`config.mk`:
```
export PLATFORM = asap7
export DESIGN_NAME = fp_max_reduce
export DESIGN_NICKNAME = d
export VERILOG_FILES = /design/src/rtl/fp_pkg.sv /design/src/rtl/fp_max2.sv /design/src/rtl/fp_max_reduce.sv
export SDC_FILE = /design/constraint.sdc
export NUM_CORES = 1
export LEC_CHECK = 0
export BUFFER_PORTS_ARGS = -buffer_cell BUFx2_ASAP7_75t_R
export CORE_MARGIN = 1
export CORE_UTILIZATION = 58
export CORNER = BC
export CTS_CLUSTER_SIZE = 14
export DETAILED_ROUTE_END_ITERATION = 8
export MAX_ROUTING_LAYER = M5
export PLACE_DENSITY = 0.81
export SLEW_MARGIN = 20
export SYNTH_ARGS = -nofsm -noshare
export SYNTH_HDL_FRONTEND = slang
export SYNTH_SLANG_ARGS = --single-unit
```
`constraint.sdc`:
```
# times in ps, capacitances in fF
create_clock -name clk -period 289 [get_ports clk]
set_input_delay 14.45 -clock clk [delete_from_list [all_inputs] [get_ports clk]]
set_output_delay 14.45 -clock clk [all_outputs]
set_load 0.5 [all_outputs]
```
`src/rtl/fp_pkg.sv`:
```
// Shared definitions for the floating-point max-reduction slice.
//   NEXP, NSIG, W    : default IEEE-754 single-precision field widths
//   state_t          : reduction FSM states
//   QNAN, NEG_INF    : canonical quiet NaN and negative infinity at default width
//   is_nan, is_inf   : classifiers for any format up to 64 bits wide
package fp_pkg;

  localparam int NEXP = 8;
  localparam int NSIG = 23;
  localparam int W    = NEXP + NSIG + 1;

  typedef enum logic [1:0] {
    S_IDLE  = 2'd0,
    S_ACCUM = 2'd1,
    S_DONE  = 2'd2
  } state_t;

  localparam logic [W-1:0] QNAN    = {1'b0, {NEXP{1'b1}}, 1'b1, {(NSIG-1){1'b0}}};
  localparam logic [W-1:0] NEG_INF = {1'b1, {NEXP{1'b1}}, {NSIG{1'b0}}};

  // The operand is zero-extended into 64 bits so one function serves any
  // format; nexp/nsig are elaboration constants at every call site.
  function automatic logic is_nan(input logic [63:0] x, input int nexp, input int nsig);
    logic [63:0] sig_mask;
    logic [63:0] exp_mask;
    sig_mask = (64'd1 << nsig) - 64'd1;
    exp_mask = ((64'd1 << nexp) - 64'd1) << nsig;
    return ((x & exp_mask) == exp_mask) && ((x & sig_mask) != 64'd0);
  endfunction

  function automatic logic is_inf(input logic [63:0] x, input int nexp, input int nsig);
    logic [63:0] sig_mask;
    logic [63:0] exp_mask;
    sig_mask = (64'd1 << nsig) - 64'd1;
    exp_mask = ((64'd1 << nexp) - 64'd1) << nsig;
    return ((x & exp_mask) == exp_mask) && ((x & sig_mask) == 64'd0);
  endfunction

endpackage

```
`src/rtl/fp_max2.sv`:
```
// Two-input ordering core: a_gt_b is high when a is strictly greater than b.
//   a, b    : IEEE-754 operands {sign, exp, sig}
//   a_gt_b  : strict greater-than; equal bit patterns give 0
// Sign-magnitude ordering on raw bits: +0 > -0, infinities order naturally,
// denormals compare without flushing. NaN operands are not handled here; the
// caller screens them out.
module fp_max2 #(
  parameter int NEXP = 8,
  parameter int NSIG = 23,
  localparam int W   = NEXP + NSIG + 1
) (
  input  logic [W-1:0] a,
  input  logic [W-1:0] b,
  output logic         a_gt_b
);

  logic         w_sign_a;
  logic         w_sign_b;
  logic [W-2:0] w_mag_a;
  logic [W-2:0] w_mag_b;

  assign w_sign_a = a[W-1];
  assign w_sign_b = b[W-1];
  assign w_mag_a  = a[W-2:0];
  assign w_mag_b  = b[W-2:0];

  // NOTE: every branch of an always_comb must assign every output (here via
  // the default first), otherwise synthesis infers a latch.
  always_comb begin
    a_gt_b = 1'b0;
    if (w_sign_a != w_sign_b) begin
      a_gt_b = ~w_sign_a;
    end else if (!w_sign_a) begin
      a_gt_b = (w_mag_a > w_mag_b);
    end else begin
      // Both negative: the smaller magnitude is the larger value.
      a_gt_b = (w_mag_a < w_mag_b);
    end
  end

endmodule

```
`src/rtl/fp_max_reduce.sv`:
```
// Streaming max-reduction: accepts a burst of len IEEE-754 operands and
// returns the largest value and the zero-based index of its first occurrence.
//   clk, rst            : clock, asynchronous active-high reset
//   start, len          : launch a burst of len elements (sampled in IDLE only)
//   in_valid/in_ready   : operand handshake, in_data = {sign, exp, sig}
//   out_valid/out_ready : result handshake
//   out_data            : maximum, or canonical qNaN if any NaN was seen
//   out_index           : index of the selected element (first NaN if any)
//   out_nan             : at least one NaN in the burst
//   busy                : block is not IDLE
module fp_max_reduce
  import fp_pkg::*;
#(
  parameter int NEXP  = fp_pkg::NEXP,
  parameter int NSIG  = fp_pkg::NSIG,
  parameter int CNT_W = 8,
  localparam int W    = NEXP + NSIG + 1
) (
  input  logic             clk,
  input  logic             rst,
  input  logic             start,
  input  logic [CNT_W-1:0] len,
  input  logic             in_valid,
  output logic             in_ready,
  input  logic [W-1:0]     in_data,
  output logic             out_valid,
  input  logic             out_ready,
  output logic [W-1:0]     out_data,
  output logic [CNT_W-1:0] out_index,
  output logic             out_nan,
  output logic             busy
);

  localparam logic [W-1:0] QNAN_W    = {1'b0, {NEXP{1'b1}}, 1'b1, {(NSIG-1){1'b0}}};
  localparam logic [W-1:0] NEG_INF_W = {1'b1, {NEXP{1'b1}}, {NSIG{1'b0}}};

  state_t           r_state;
  logic [CNT_W-1:0] r_len;
  logic [CNT_W-1:0] r_count;
  logic [W-1:0]     r_acc;
  logic [CNT_W-1:0] r_idx;
  logic             r_nan;

  logic             w_accept;
  logic             w_in_nan;
  logic             w_in_gt;
  logic             w_last;

  fp_max2 #(
    .NEXP (NEXP),
    .NSIG (NSIG)
  ) u_max2 (
    .a      (in_data),
    .b      (r_acc),
    .a_gt_b (w_in_gt)
  );

  assign in_ready  = (r_state == S_ACCUM);
  assign out_valid = (r_state == S_DONE);
  assign busy      = (r_state != S_IDLE);

  assign w_accept  = in_valid && in_ready;
  assign w_in_nan  = is_nan(64'(in_data), NEXP, NSIG);
  // count never exceeds len-1, so len = 2^CNT_W-1 finishes before any wrap.
  assign w_last    = (r_count == r_len - CNT_W'(1));

  // Outputs are forced to zero outside DONE so nothing stale leaks out.
  assign out_data  = !out_valid ? '0 : (r_nan ? QNAN_W : r_acc);
  assign out_index = out_valid ? r_idx : '0;
  assign out_nan   = out_valid && r_nan;

  // NOTE: sequential state uses non-blocking assignments so every register
  // samples the pre-edge values of the others, independent of statement order.
  always_ff @(posedge clk or posedge rst) begin
    if (rst) begin
      r_state <= S_IDLE;
      r_len   <= '0;
      r_count <= '0;
      r_acc   <= '0;
      r_idx   <= '0;
      r_nan   <= 1'b0;
    end else begin
      case (r_state)
        S_IDLE: begin
          if (start) begin
            r_count <= '0;
            r_nan   <= 1'b0;
            r_idx   <= '0;
            if (len == '0) begin
              r_acc   <= NEG_INF_W;
              r_state <= S_DONE;
            end else begin
              r_len   <= len;
              r_state <= S_ACCUM;
            end
          end
        end

        S_ACCUM: begin
          if (w_accept) begin
            r_count <= r_count + CNT_W'(1);
            if (w_in_nan) begin
              // First NaN pins the index; the accumulator never takes a NaN.
              if (!r_nan) begin
                r_nan <= 1'b1;
                r_idx <= r_count;
              end
            end else if ((r_count == '0) || w_in_gt) begin
              r_acc <= in_data;
              if (!r_nan) begin
                r_idx <= r_count;
              end
            end
            if (w_last) begin
              r_state <= S_DONE;
            end
          end
        end

        S_DONE: begin
          if (out_ready) begin
            r_state <= S_IDLE;
          end
        end

        default: r_state <= S_IDLE;
      endcase
    end
  end

endmodule
```
After elaboration in Yosys (flattened, before gate mapping)
Cells that the tools add are included.
- bits in latches: 0
- memory bits (read-only): 0
- memories: 0
- bits in writable memories: 0
- register bits: 59
- $add $sub $neg: 2
- $mul: 0
- eq/ne operators: 14
- shift-type cells: 0
- reductions and logical operators: 16
- magnitude comparators: 2
- muxes and demuxes: 29
- bitwise operators: 2
- div/mod/pow operators: 0
- operator list (operator ; number):
    32-bit two-way mux ; 7
    32-bit case mux with 2 select lines ; 1
    64-bit nonzero test ; 1
    8-bit two-way mux ; 7
    8-bit case mux with 2 select lines ; 2
    31-bit > comparator ; 1
    31-bit < comparator ; 1
    8-bit zero test ; 2
    4-bit AND reduction ; 3
    2-bit two-way mux ; 5
    2-bit by 1-bit != test with 1-bit output, second input constant ; 5
    8-bit by 1-bit adder with 8-bit output, second input constant ; 1
    8-bit == test ; 1
    8-bit == test, second input constant ; 1
    8-bit by 1-bit subtractor with 8-bit output, second input constant ; 1
    2-bit != test, second input constant ; 3
    2-bit case mux with 3 select lines ; 1
    3-bit AND reduction ; 2
    6-bit AND reduction ; 1
    1-bit two-way mux ; 5
    2-bit nonzero test ; 2
    1-bit logical AND ; 3
    3-bit by 1-bit != test with 1-bit output, second input constant ; 1
    2-bit by 1-bit == test with 1-bit output, second input constant ; 1
    6 further kinds ; 7

Depth between registers and ports, before layout
Gate-level depths: netlist of the first run.
- word-level depth: 8
- depth in mapped cells: 9
- mapped depth without buffers: 8

Modules after synthesis
From an unflattened synthesis of the first run, not the netlist that was laid out.
- cells, all modules: 531
- area total of the unflattened synthesis: 69.692 µm²
- modules (own cells, without submodules) (module ; area an instance (µm²) ; cells an instance ; times used):
    fp_max_reduce ; 57.168 ; 410 ; 1
    fp_max2 ; 12.524 ; 121 ; 1

Least setup slack after synthesis of the first run
No wires, ideal clock.
- kind: register to register
- from: register r_acc[26]
- to: register r_acc[21]
- data required time: 274.2 ps
- slack: 15.2 ps
- library setup time: 14.8 ps
- data arrival time: 259.0 ps
- path buffers: 1
- cell stages (with the launch flop): 10
- cell sequence: DFFASRHQNx1 -> XOR2x1 -> OA211x2 -> AO221x1 -> AO222x2 -> NOR2x2 -> AO21x2 -> AND3x2 -> BUFx6f -> AO221x2
- cells in the longest elaborated chain, start to end: 6
- ends and longest elaborated chain (what ; RTL line ; text):
    from (decl) ; fp_max_reduce.sv:40 ; logic [W-1:0] r_acc;
    from (signal assigned) ; fp_max_reduce.sv:109 ; r_acc <= in_data;
    31-bit > comparator / 31-bit < comparator (equally long branches) ; fp_max2.sv:34, fp_max2.sv:37 ;
    1-bit two-way mux (*) ; fp_max2.sv:33 ; end else if (!w_sign_a) begin
    1-bit two-way mux (*) ; fp_max2.sv:31 ; if (w_sign_a != w_sign_b) begin
    1-bit logical OR (*) ; fp_max_reduce.sv:108 ; end else if ((r_count == '0) || w_in_gt) begin
    2-bit by 1-bit != test with 1-bit output (no source line) (*) ; - ;
    6-bit AND reduction (no source line) (*) ; - ;
Mark *: on every way between the ends. The rest lies on a longest branch, timed or not.
A chain may end at the register's enable or synchronous reset.

Worst setup path in the final report of the first run
- from: register r_acc[24]
- to: register r_acc[1]
Same word-level chain as after synthesis.

==> impl_metrics.ini, run 1 <==
[timing]
finalCriticalPeriod_ps = 283.6
final.setup.tns_ps = 0
timing.clock.skew_ps = 2.847
grt_setup_unrepaired = no
post-route-period-util = 0.9813
fmaxAchievable_ghz = 3.526
number_of_failing_setup_endpoints_in_the_final_timing_report = 0
timing_worst_slew_pin_value_ps = 157.3
relSlewSlack = 0.5085
slew_violations = 0
final_hold_violation_count = 1
hold_ws_ps = -2.185
postLayoutSetupSlackWorst_ps = 5.414

[route]
drc = 0
firstDrtPassIters = 4
routed_wire_length_per_instance_um = 1.995
top_layer_used = M5
m3_routed_length_um = 755
dr_wl_m4_um = 182
final_antenna_net_count = 0
detailedRoute.firstIterationViolations = 242
number_of_vias_per_cell = 7.548
routed_wirelength_um = 1530
m2_length_um = 543
route.vias.total = 5789

[critical_path]
timing.critical_path.required_ps = 321
cp_slowest_cell = DFFASRHQNx1_ASAP7_75t_R
worst_path_largest_cell_delay_ps = 54
cp_num_cells = 9
worst_path_dominant_cell_family = compound AO/OA/AOI/OAI gates
endpoint_kind = flop
worst-r2r-cell-count = 9
crit_top_cell = AND5x2_ASAP7_75t_R
crit_path_start_kind = flop
setup.worst_path.class = reg2reg
buffers_plus_inverters_on_the_worst_setup_path = 1
worst-path-max-fanout = 31
crit_path_cell_trace = AO22x1 > AOI21x1 > AND3x2 > AND5x2 > AND5x2 > AO21x1 > AO21x2 > BUFx6f > AO221x2
arrival_ps = 316

[clocking]
clk_pin_slew_worst_paths_ps = 15
cts.sinks = 59
cts_made_buffers = 9
clock-root-buffer = BUFx4_ASAP7_75t_R
clock_tree.htree_level_count = 3
clkLatencyLatePin_ps = 46
cts_tree = done
cts_buffer_depth = 2

[logic_synthesis]
post_synthesis_async_set_or_reset_flop_share = 1.000
combinational_family_with_the_most_area_after_synthesis = compound AO/OA/AOI/OAI gates
synthTopCellsByArea = DFFASRHQNx1_ASAP7_75t_R, AO32x1_ASAP7_75t_R, AO221x2_ASAP7_75t_R
yosys.area.top_type_share = 0.3330
netlist.top_cell.by_area = DFFASRHQNx1_ASAP7_75t_R
yosys.area_share.xor_xnor = 0.07295
post_synthesis_share_of_cell_area_spent_on_full_adders_half_adders_and_majority_gates = 0.005862
synth.distinct_cells = 41
yosys_register_bits = 59
ys_dominant_reg_cell = DFFASRHQNx1_ASAP7_75t_R
synth.avg_cell_area_um2 = 0.1385
cell_area_after_synthesis_um2 = 67.16
post_synth_and_or_nand_nor_area_fraction = 0.2141
yosys.cell_count.top_type = DFFASRHQNx1_ASAP7_75t_R
synth-warning-count = 1
syn_inst = 485
synth_compound_gate_area_share = 0.3020
netlist_top_cells_count = DFFASRHQNx1_ASAP7_75t_R, INVx1_ASAP7_75t_R, AND3x1_ASAP7_75t_R
seq_area_frac_synth = 0.3330

[run]
cap_violations = 0

[placement]
placed_cells = 699
pre_cts_slack_ps = 6.423
placer_congestion_estimate = 0.6100
detailedPlacementHpwl_um = 1119
port_buffers = 88

[cells_and_area]
count_of_antenna_diodes_in_the_layout = 0
area_growth_syn_to_layout_pct = 24.49
multiInputGateArea_um2 = 40.05
final_nets = 729
area_taken_by_flip_flops_and_latches_um2 = 22.37
final.fill_count = 567
layoutNonFillerInstCount = 767
drive_gt1_frac = 0.4238

[grt]
grt_pass1_vias = 5353
grt_remaining_overflow = 0
grt_start_max_net_pins = 60
grt_first_pass_wirelength_um = 2507
grt.total_usage = 0.1507

[run_status]
status = finished with violations
failed_checks = negative hold slack

[power_and_ir_drop]
power_density_nw_per_um2 = 25870
power.ir.vdd_worst_mv = 11.15
power.leakage_nw = 43.30
design_power_total_mw = 2.163

[die]
die-width_um = 12.76
core_region_area_um2 = 112.6
floorplan.rows = 39
design.portCount = 89
die_height_um = 12.76
floorplan.die_area_um2 = 162.8
initial_core_util = 0.5965

[hold_path]
worst_hold_path_type = in2async
==> per-layer routing <==
| metal | global-route usage | vias to the layer above |
|---|---|---|
| M3 | 0.2328 | 482 |
| M2 | 0.2752 | 3094 |
| M7 | - | - |
| M5 | 0.03261 | 0 |
| M1 | - | 2157 |
| M6 | - | 0 |
| M4 | 0.02575 | 56 |
==> final timing paths <==
path	from	endpoint	slack, ps
worst max-delay path	r_acc[24]$_DFFE_PP0P_	r_acc[1]$_DFFE_PP0P_	5
worst min-delay path	rst	r_acc[9]$_DFFE_PP0P_	-2
worst max register to register	r_acc[24]$_DFFE_PP0P_	r_acc[1]$_DFFE_PP0P_	5
worst min register to register	r_count[6]$_DFFE_PP0P_	r_count[6]$_DFFE_PP0P_	45
max in group asynchronous	rst	r_acc[25]$_DFFE_PP0P_	246
min in group clk	in_data[31]	r_acc[31]$_DFFE_PP0P_	3
==> worst reg2reg max path: stages (launching register included) <==
cell	delay, ps
DFFASRHQNx1_ASAP7_75t_R	54
AO22x1_ASAP7_75t_R	29
AOI21x1_ASAP7_75t_R	11
AND3x2_ASAP7_75t_R	23
AND5x2_ASAP7_75t_R	28
AND5x2_ASAP7_75t_R	33
AO21x1_ASAP7_75t_R	17
AO21x2_ASAP7_75t_R	17
BUFx6f_ASAP7_75t_R	21
AO221x2_ASAP7_75t_R	38
==> through the flow <==
| stage | area [um^2] | utilization |
|---|---|---|
| after floorplan | 69.69 | - |
| after global placement | 77.78 | 0.6909 |
| after detailed placement | 77.78 | 0.6909 |
| after CTS | 83.32 | 0.7401 |
| after global routing | 83.60 | 0.7426 |
| final | 83.60 | 0.7426 |
==> where the power goes <==
| group | switching (mW) | leakage [nW] | internal, mW |
|---|---|---|---|
| Combinational | 0.616 | 34.9 | 0.669 |
| Sequential | 0.143 | 6.83 | 0.470 |
| Clock | 0.116 | 1.52 | 0.149 |
==> layout by cell type, fill, tap and decap left out, types with 14 or more instances in the layout <==
cell                     count
AND2x2_ASAP7_75t_R          15
AND3x1_ASAP7_75t_R          38
AO21x1_ASAP7_75t_R          14
AO221x2_ASAP7_75t_R         23
AO32x1_ASAP7_75t_R          32
AOI21x1_ASAP7_75t_R         16
BUFx2_ASAP7_75t_R          138
BUFx3_ASAP7_75t_R           19
DFFASRHQNx1_ASAP7_75t_R     59
INVx1_ASAP7_75t_R           52
NAND2x1_ASAP7_75t_R         18
NOR2x1_ASAP7_75t_R          37
OA211x2_ASAP7_75t_R         15
OA21x2_ASAP7_75t_R          16
TIEHIx1_ASAP7_75t_R         59
XOR2x2_ASAP7_75t_R          15
==> state kept, by name, summed over array words and instances (netlist names) <==
register  flops
r_idx         8
r_len         8
r_nan         1
r_state       2
r_acc        32
r_count       8
==> cell type report <==
type | instances | area share
Multi-Input combinational cell | 343 | 0.4791
Sequential cell | 59 | 0.2675
Timing Repair Buffer | 160 | 0.1454
Tie cell | 59 | 0.03087
Inverter | 52 | 0.02721
Tap cell | 78 | 0.02721
Clock buffer | 13 | 0.02006
Clock inverter | 3 | 0.002616
==> cells by family after synthesis <==
family,after synthesis
AOI/OAI and AO/OA,158
and+or+nand+nor,152
buffers and inverters,82
DFF,59
xor gates and xnor gates,30
adders and majority gates,3
other,1
==> what timing repair did <==
item | CTS | global route
hold endpoints to repair | 45 | 0
resized for setup | 0 | 1
endpoints found under the setup margin | 0 | 21
setup buffers | 0 | 2
hold buffers | 50 | 0
Note: power is estimated with default switching activity, not from simulation.
==> run 2: changes to the inputs <==
--- a/config.mk
+++ b/config.mk
@@ -7,12 +7,12 @@
 export LEC_CHECK = 0
 export BUFFER_PORTS_ARGS = -buffer_cell BUFx2_ASAP7_75t_R
 export CORE_MARGIN = 1
-export CORE_UTILIZATION = 58
+export CORE_UTILIZATION = 62
 export CORNER = BC
 export CTS_CLUSTER_SIZE = 14
 export DETAILED_ROUTE_END_ITERATION = 8
 export MAX_ROUTING_LAYER = M5
-export PLACE_DENSITY = 0.81
+export PLACE_DENSITY = 0.87
 export SLEW_MARGIN = 20
 export SYNTH_ARGS = -nofsm -noshare
 export SYNTH_HDL_FRONTEND = slang
==> constraint.sdc (replaced) <==
# times in ps, capacitances in fF
create_clock -name clk -period 340 [get_ports clk]
set_input_delay 17 -clock clk [delete_from_list [all_inputs] [get_ports clk]]
set_output_delay 17 -clock clk [all_outputs]
set_load 0.5 [all_outputs]
==> impl_metrics.ini, run 2 (synthesized netlist as in run 1, its figures left out) <==
[power_and_ir_drop]
seq_power_share = 0.302
design_power_total_mw = 1.798
p_int_mw = 1.054
power.share.combinational = 0.574
power.net_switching_uw = 743.4
power.leakage_nw = 41.87
power.ir.vdd_worst_mv = 9.538
power_density_nw_per_um2 = 21910
power.switching_fraction = 0.4135
p_clk_frac = 0.124

[timing]
timing_worst_slew_pin_value_ps = 162.7
grt_setup_unrepaired = no
fmaxAchievable_ghz = 3.241
slew_violations = 0
postLayoutSetupSlackWorst_ps = 31.41
finalCriticalPeriod_ps = 308.6
relSlewSlack = 0.4915
hold_ws_ps = 1.601
final_hold_violation_count = 0
post-route-period-util = 0.9076
number_of_failing_setup_endpoints_in_the_final_timing_report = 0
timing.clock.skew_ps = 4.355
final.setup.tns_ps = 0

[die]
die_height_um = 12.41
floorplan.die_area_um2 = 153.9
design.portCount = 89
initial_core_util = 0.6313
core_region_area_um2 = 106.4
die-width_um = 12.41
floorplan.rows = 38

[critical_path]
endpoint_kind = flop
worst_path_largest_cell_delay_ps = 59
arrival_ps = 341
crit_path_cell_trace = XOR2x1 > OA211x2 > AO221x1 > AO222x2 > NOR2x2 > AO21x2 > AND3x2 > AO221x2
crit_path_start_kind = flop
timing.critical_path.required_ps = 372
setup.worst_path.class = reg2reg
worst-path-max-fanout = 31
cp_slowest_cell = DFFASRHQNx1_ASAP7_75t_R

[clocking]
clock_tree.htree_level_count = 3
cts.sinks = 59
clk_pin_slew_worst_paths_ps = 22
clock-root-buffer = BUFx2_ASAP7_75t_R
post-cts-setup-buffer-count = 0
post_cts_resized = 0
cts_made_buffers = 9
cts_tree = done
clkLatencyLatePin_ps = 47
cts_buffer_depth = 2

[grt]
grt_busiest_layer = M2
grt_remaining_overflow = 0
grt_util_m3 = 0.2638
grt_start_max_net_pins = 60
global_route.usage.m4 = 0.02763
grt.total_usage = 0.1661
grt_util_m2 = 0.2905
grt_first_pass_wirelength_um = 2546
grt_pass1_vias = 5410

[placement]
dpl-instance-area_um2 = 76.56
pre_cts_slack_ps = 40.22
port_buffers = 88
detailedPlacementHpwl_um = 1102
placer_congestion_estimate = 0.5983
placed_cells = 685

[run_status]
status = finished, final reports clean

[route]
final_antenna_net_count = 0
route.vias.total = 5947
detailedRoute.firstIterationViolations = 239
routed_wire_length_per_instance_um = 2.123
routed_wirelength_um = 1594
number_of_vias_per_cell = 7.919
firstDrtPassIters = 4
drc = 0

[cells_and_area]
drive_gt1_frac = 0.4119
layout_commonest_cell = BUFx2_ASAP7_75t_R
final_nets = 715
largest_register = r_acc
area_growth_syn_to_layout_pct = 22.19
top_library_cells_by_usage_in_the_layout_fill_and_taps_aside = BUFx2_ASAP7_75t_R, DFFASRHQNx1_ASAP7_75t_R, TIEHIx1_ASAP7_75t_R
postLayoutCoreUtil = 0.7714
stdcell_area_um2 = 82.06
count_of_antenna_diodes_in_the_layout = 0
layoutNonFillerInstCount = 751
largest_reg_flops = 32

[hold_path]
worst_hold_path_type = in2async

[run]
cap_violations = 0
-- run 2: cell types whose count changed in the layout (fill, tap and decap cells not counted), sizes merged --
cell	change
INV	-1
BUF	-13
-- run 2: final timing paths --
path / start / to / slack [ps] / cells after the start
worst max-delay path: r_acc[25]$_DFFE_PP0P_ / r_acc[11]$_DFFE_PP0P_ / 31 / 8
worst min-delay path: rst / r_acc[8]$_DFFE_PP0P_ / 2 / 3
worst max register to register: r_acc[25]$_DFFE_PP0P_ / r_acc[11]$_DFFE_PP0P_ / 31 / 8
worst min register to register: r_count[6]$_DFFE_PP0P_ / r_count[6]$_DFFE_PP0P_ / 46 / 1
min in group clk: in_data[15] / r_acc[15]$_DFFE_PP0P_ / 3 / 3
max in group asynchronous: rst / r_count[3]$_DFFE_PP0P_ / 291 / 3
-- run 2: area by class of cell --
| class | instances | area [um^2] |
|---|---|---|
| Multi-Input combinational cell | 343 | 39.95 |
| Fill cell | 523 | 24.32 |
| Sequential cell | 59 | 22.37 |
| Timing Repair Buffer | 146 | 10.82 |
| Tie cell | 59 | 2.581 |
| Inverter | 52 | 2.274 |
| Tap cell | 76 | 2.216 |
| Clock buffer | 14 | 1.706 |
| Clock inverter | 2 | 0.1458 |
-- run 2: power by group through the flow --
stage | Clock (mW) | Sequential [mW] | Combinational (mW)
2_1_floorplan | 0 | 0.518 | 0.904
3_3_place_gp | 0 | 0.544 | 0.988
3_5_place_dp | 0 | 0.549 | 1.01
4_1_cts | 0.223 | 0.541 | 1.02
5_1_grt | 0.233 | 0.550 | 1.07
6_report | 0.223 | 0.543 | 1.03
-- run 2: repair_timing --
action,in CTS,in global routing
setup endpoints to repair,0,0
hold endpoints to repair,45,0
hold buffers,50,0
-- run 2: critical path: cells and delay by family (launching register included) --
kind,cells,cell delay [ps]
xor+xnor,1,23
simple gates,2,67
compound gates,5,141
flops,1,59
-- run 2: layer usage --
layer / share of wire / routed length, um
M2: 0.32 / 505
M3: 0.50 / 796
M4: 0.14 / 227
M5: 0.040 / 64
M6: 0 / 0
M7: 0 / 0
==> run 3: changes to the inputs <==
--- a/config.mk
+++ b/config.mk
@@ -6,13 +6,15 @@
 export NUM_CORES = 1
 export LEC_CHECK = 0
 export BUFFER_PORTS_ARGS = -buffer_cell BUFx2_ASAP7_75t_R
+export CELL_PAD_IN_SITES_DETAIL_PLACEMENT = 1
+export CELL_PAD_IN_SITES_GLOBAL_PLACEMENT = 1
 export CORE_MARGIN = 1
-export CORE_UTILIZATION = 62
+export CORE_UTILIZATION = 49
 export CORNER = BC
 export CTS_CLUSTER_SIZE = 14
 export DETAILED_ROUTE_END_ITERATION = 8
 export MAX_ROUTING_LAYER = M5
-export PLACE_DENSITY = 0.87
+export PLACE_DENSITY = 0.86
 export SLEW_MARGIN = 20
 export SYNTH_ARGS = -nofsm -noshare
 export SYNTH_HDL_FRONTEND = slang
==> impl_metrics.ini, run 3 (synthesized netlist as in run 1, its figures left out) <==
[timing]
timing.clock.skew_ps = 2.543
relSlewSlack = 0.5688
final.setup.tns_ps = 0
grt_setup_unrepaired = no
hold_ws_ps = 3.583
finalCriticalPeriod_ps = 310.2
timing_worst_slew_pin_value_ps = 138.0
slew_violations = 0
final_hold_violation_count = 0
number_of_failing_setup_endpoints_in_the_final_timing_report = 0
fmaxAchievable_ghz = 3.223
post-route-period-util = 0.9125

[placement]
port_buffers = 88
detailedPlacementHpwl_um = 1209
dpl-instance-area_um2 = 76.94
placer_congestion_estimate = 0.6113

[power_and_ir_drop]
p_clk_frac = 0.131
seq_power_share = 0.300
design_power_total_mw = 1.820
power.leakage_nw = 42.08
power.ir.vdd_worst_mv = 6.600
power.share.combinational = 0.570
p_int_mw = 1.075
power.switching_fraction = 0.4094
power_density_nw_per_um2 = 22010
power.net_switching_uw = 744.8

[cells_and_area]
largest_reg_flops = 32
area_growth_syn_to_layout_pct = 23.08
postLayoutCoreUtil = 0.6104
final.fill_count = 1015
count_of_antenna_diodes_in_the_layout = 0
largest_register = r_acc
stdcell_area_um2 = 82.65
final_nets = 717
layout_commonest_cell = BUFx2_ASAP7_75t_R
drive_gt1_frac = 0.4136
top_library_cells_by_usage_in_the_layout_fill_and_taps_aside = BUFx2_ASAP7_75t_R, DFFASRHQNx1_ASAP7_75t_R, TIEHIx1_ASAP7_75t_R

[die]
initial_core_util = 0.4959
floorplan.rows = 43
die_height_um = 13.71
design.portCount = 89
core_region_area_um2 = 135.4
die-width_um = 13.71
floorplan.die_area_um2 = 187.9

[critical_path]
crit_path_start_kind = flop
crit_path_cell_trace = XOR2x1 > AND4x1 > AND3x2 > AND5x2 > AND5x2 > AOI21x1 > AND3x2 > BUFx3 > AOI221x1
arrival_ps = 341
cp_slowest_cell = DFFASRHQNx1_ASAP7_75t_R
setup.worst_path.class = reg2reg
timing.critical_path.required_ps = 371
endpoint_kind = flop
buffers_plus_inverters_on_the_worst_setup_path = 1
worst-path-max-fanout = 27
worst_path_dominant_cell_family = simple AND/OR/NAND/NOR gates
worst-r2r-cell-count = 9
rrSetupSlack_ps = 30
worst_path_largest_cell_delay_ps = 61
endpoint_of_the_lowest_slack_register_to_register_path = r_acc[25]$_DFFE_PP0P_
rr_startpoint = r_acc[29]$_DFFE_PP0P_

[clocking]
clock-root-buffer = BUFx4_ASAP7_75t_R
cts_tree = done
clkLatencyLatePin_ps = 46
clk_pin_slew_worst_paths_ps = 15
cts_buffer_depth = 2
cts.sinks = 59
cts_made_buffers = 9
post_cts_resized = 0
clock_tree.htree_level_count = 3

[grt]
grt.total_usage = 0.1473
grt_remaining_overflow = 0
grt_first_pass_wirelength_um = 2777
grt_start_max_net_pins = 60
grt_pass1_vias = 5596

[route]
m2_length_um = 608
dr_wl_m4_um = 169
number_of_vias_per_cell = 7.671
firstDrtPassIters = 4
m3_routed_length_um = 897
drc = 0
final_antenna_net_count = 0
routed_wire_length_per_instance_um = 2.288
detailedRoute.firstIterationViolations = 249
route.vias.total = 5853
routed_wirelength_um = 1746

[hold_path]
worst_hold_path_type = in2async

[run]
cap_violations = 0

[run_status]
status = finished, final reports clean
## run 3: changes by cell type in the layout (fill, tap and decap cells not counted), sizes merged
| cell | delta |
|---|---|
| BUF | +4 |
| INV | -2 |
## run 3: repair_timing
| item | in CTS | in global routing |
|---|---|---|
| endpoints found under the hold margin | 100 | 0 |
| hold buffers | 51 | 0 |
| setup buffers | 0 | 0 |
| setup endpoints to repair | 0 | 0 |
## run 3: worst max-delay path by stage
stage	from	to	slack [ps]	cells after the start
final	r_acc[29]$_DFFE_PP0P_	r_acc[25]$_DFFE_PP0P_	30	9
after global routing	r_acc[29]$_DFFE_PP0P_	r_acc[25]$_DFFE_PP0P_	25	9
after CTS	r_acc[29]$_DFFE_PP0P_	r_acc[25]$_DFFE_PP0P_	35	9
after detailed placement	r_acc[28]$_DFFE_PP0P_	r_acc[25]$_DFFE_PP0P_	38	9
after global placement	r_acc[29]$_DFFE_PP0P_	r_acc[25]$_DFFE_PP0P_	44	9
after floorplan	r_acc[26]$_DFFE_PP0P_	r_acc[21]$_DFFE_PP0P_	66	9
## run 3: layout make-up
| class | instances | area [um^2] | area share |
|---|---|---|---|
| Clock buffer | 16 | 1.997 | 0.02417 |
| Inverter | 52 | 2.274 | 0.02752 |
| Multi-Input combinational cell | 343 | 39.95 | 0.4833 |
| Sequential cell | 59 | 22.37 | 0.2706 |
| Tap cell | 86 | 2.508 | 0.03034 |
| Tie cell | 59 | 2.581 | 0.03122 |
| Timing Repair Buffer | 148 | 10.98 | 0.1328 |
## run 3: through the flow
step | instances | setup WS, ps
floorplan | 543 | 66.21
global placement | 696 | 43.80
detailed placement | 696 | 38.34
CTS | 763 | 35.29
global route | 763 | 24.50
finish | 763 | 29.75
## run 3: worst register-to-register path: cells and delay by family (launching register included)
kind,cells,stage delay [ps]
flip-flops,1,61
buffers and inverters,1,34
AO/OA/AOI/OAI,2,29
AND/OR/NAND/NOR,5,150
XOR/XNOR,1,22
## run 3: layer usage
layer | part of all wire | GRT usage
M7 | 0 | -
M6 | 0 | -
M5 | 0.040 | 0.04063
M4 | 0.097 | 0.02685
M3 | 0.51 | 0.2364
M2 | 0.35 | 0.2466
## run 3: power groups by stage
| stage | combinational [mW] | clock [mW] | sequential (mW) |
|---|---|---|---|
| 2_1_floorplan | 0.904 | 0 | 0.518 |
| 3_3_place_gp | 0.993 | 0 | 0.546 |
| 3_5_place_dp | 1.01 | 0 | 0.550 |
| 4_1_cts | 1.03 | 0.239 | 0.545 |
| 5_1_grt | 1.08 | 0.248 | 0.554 |
| 6_report | 1.04 | 0.238 | 0.545 |
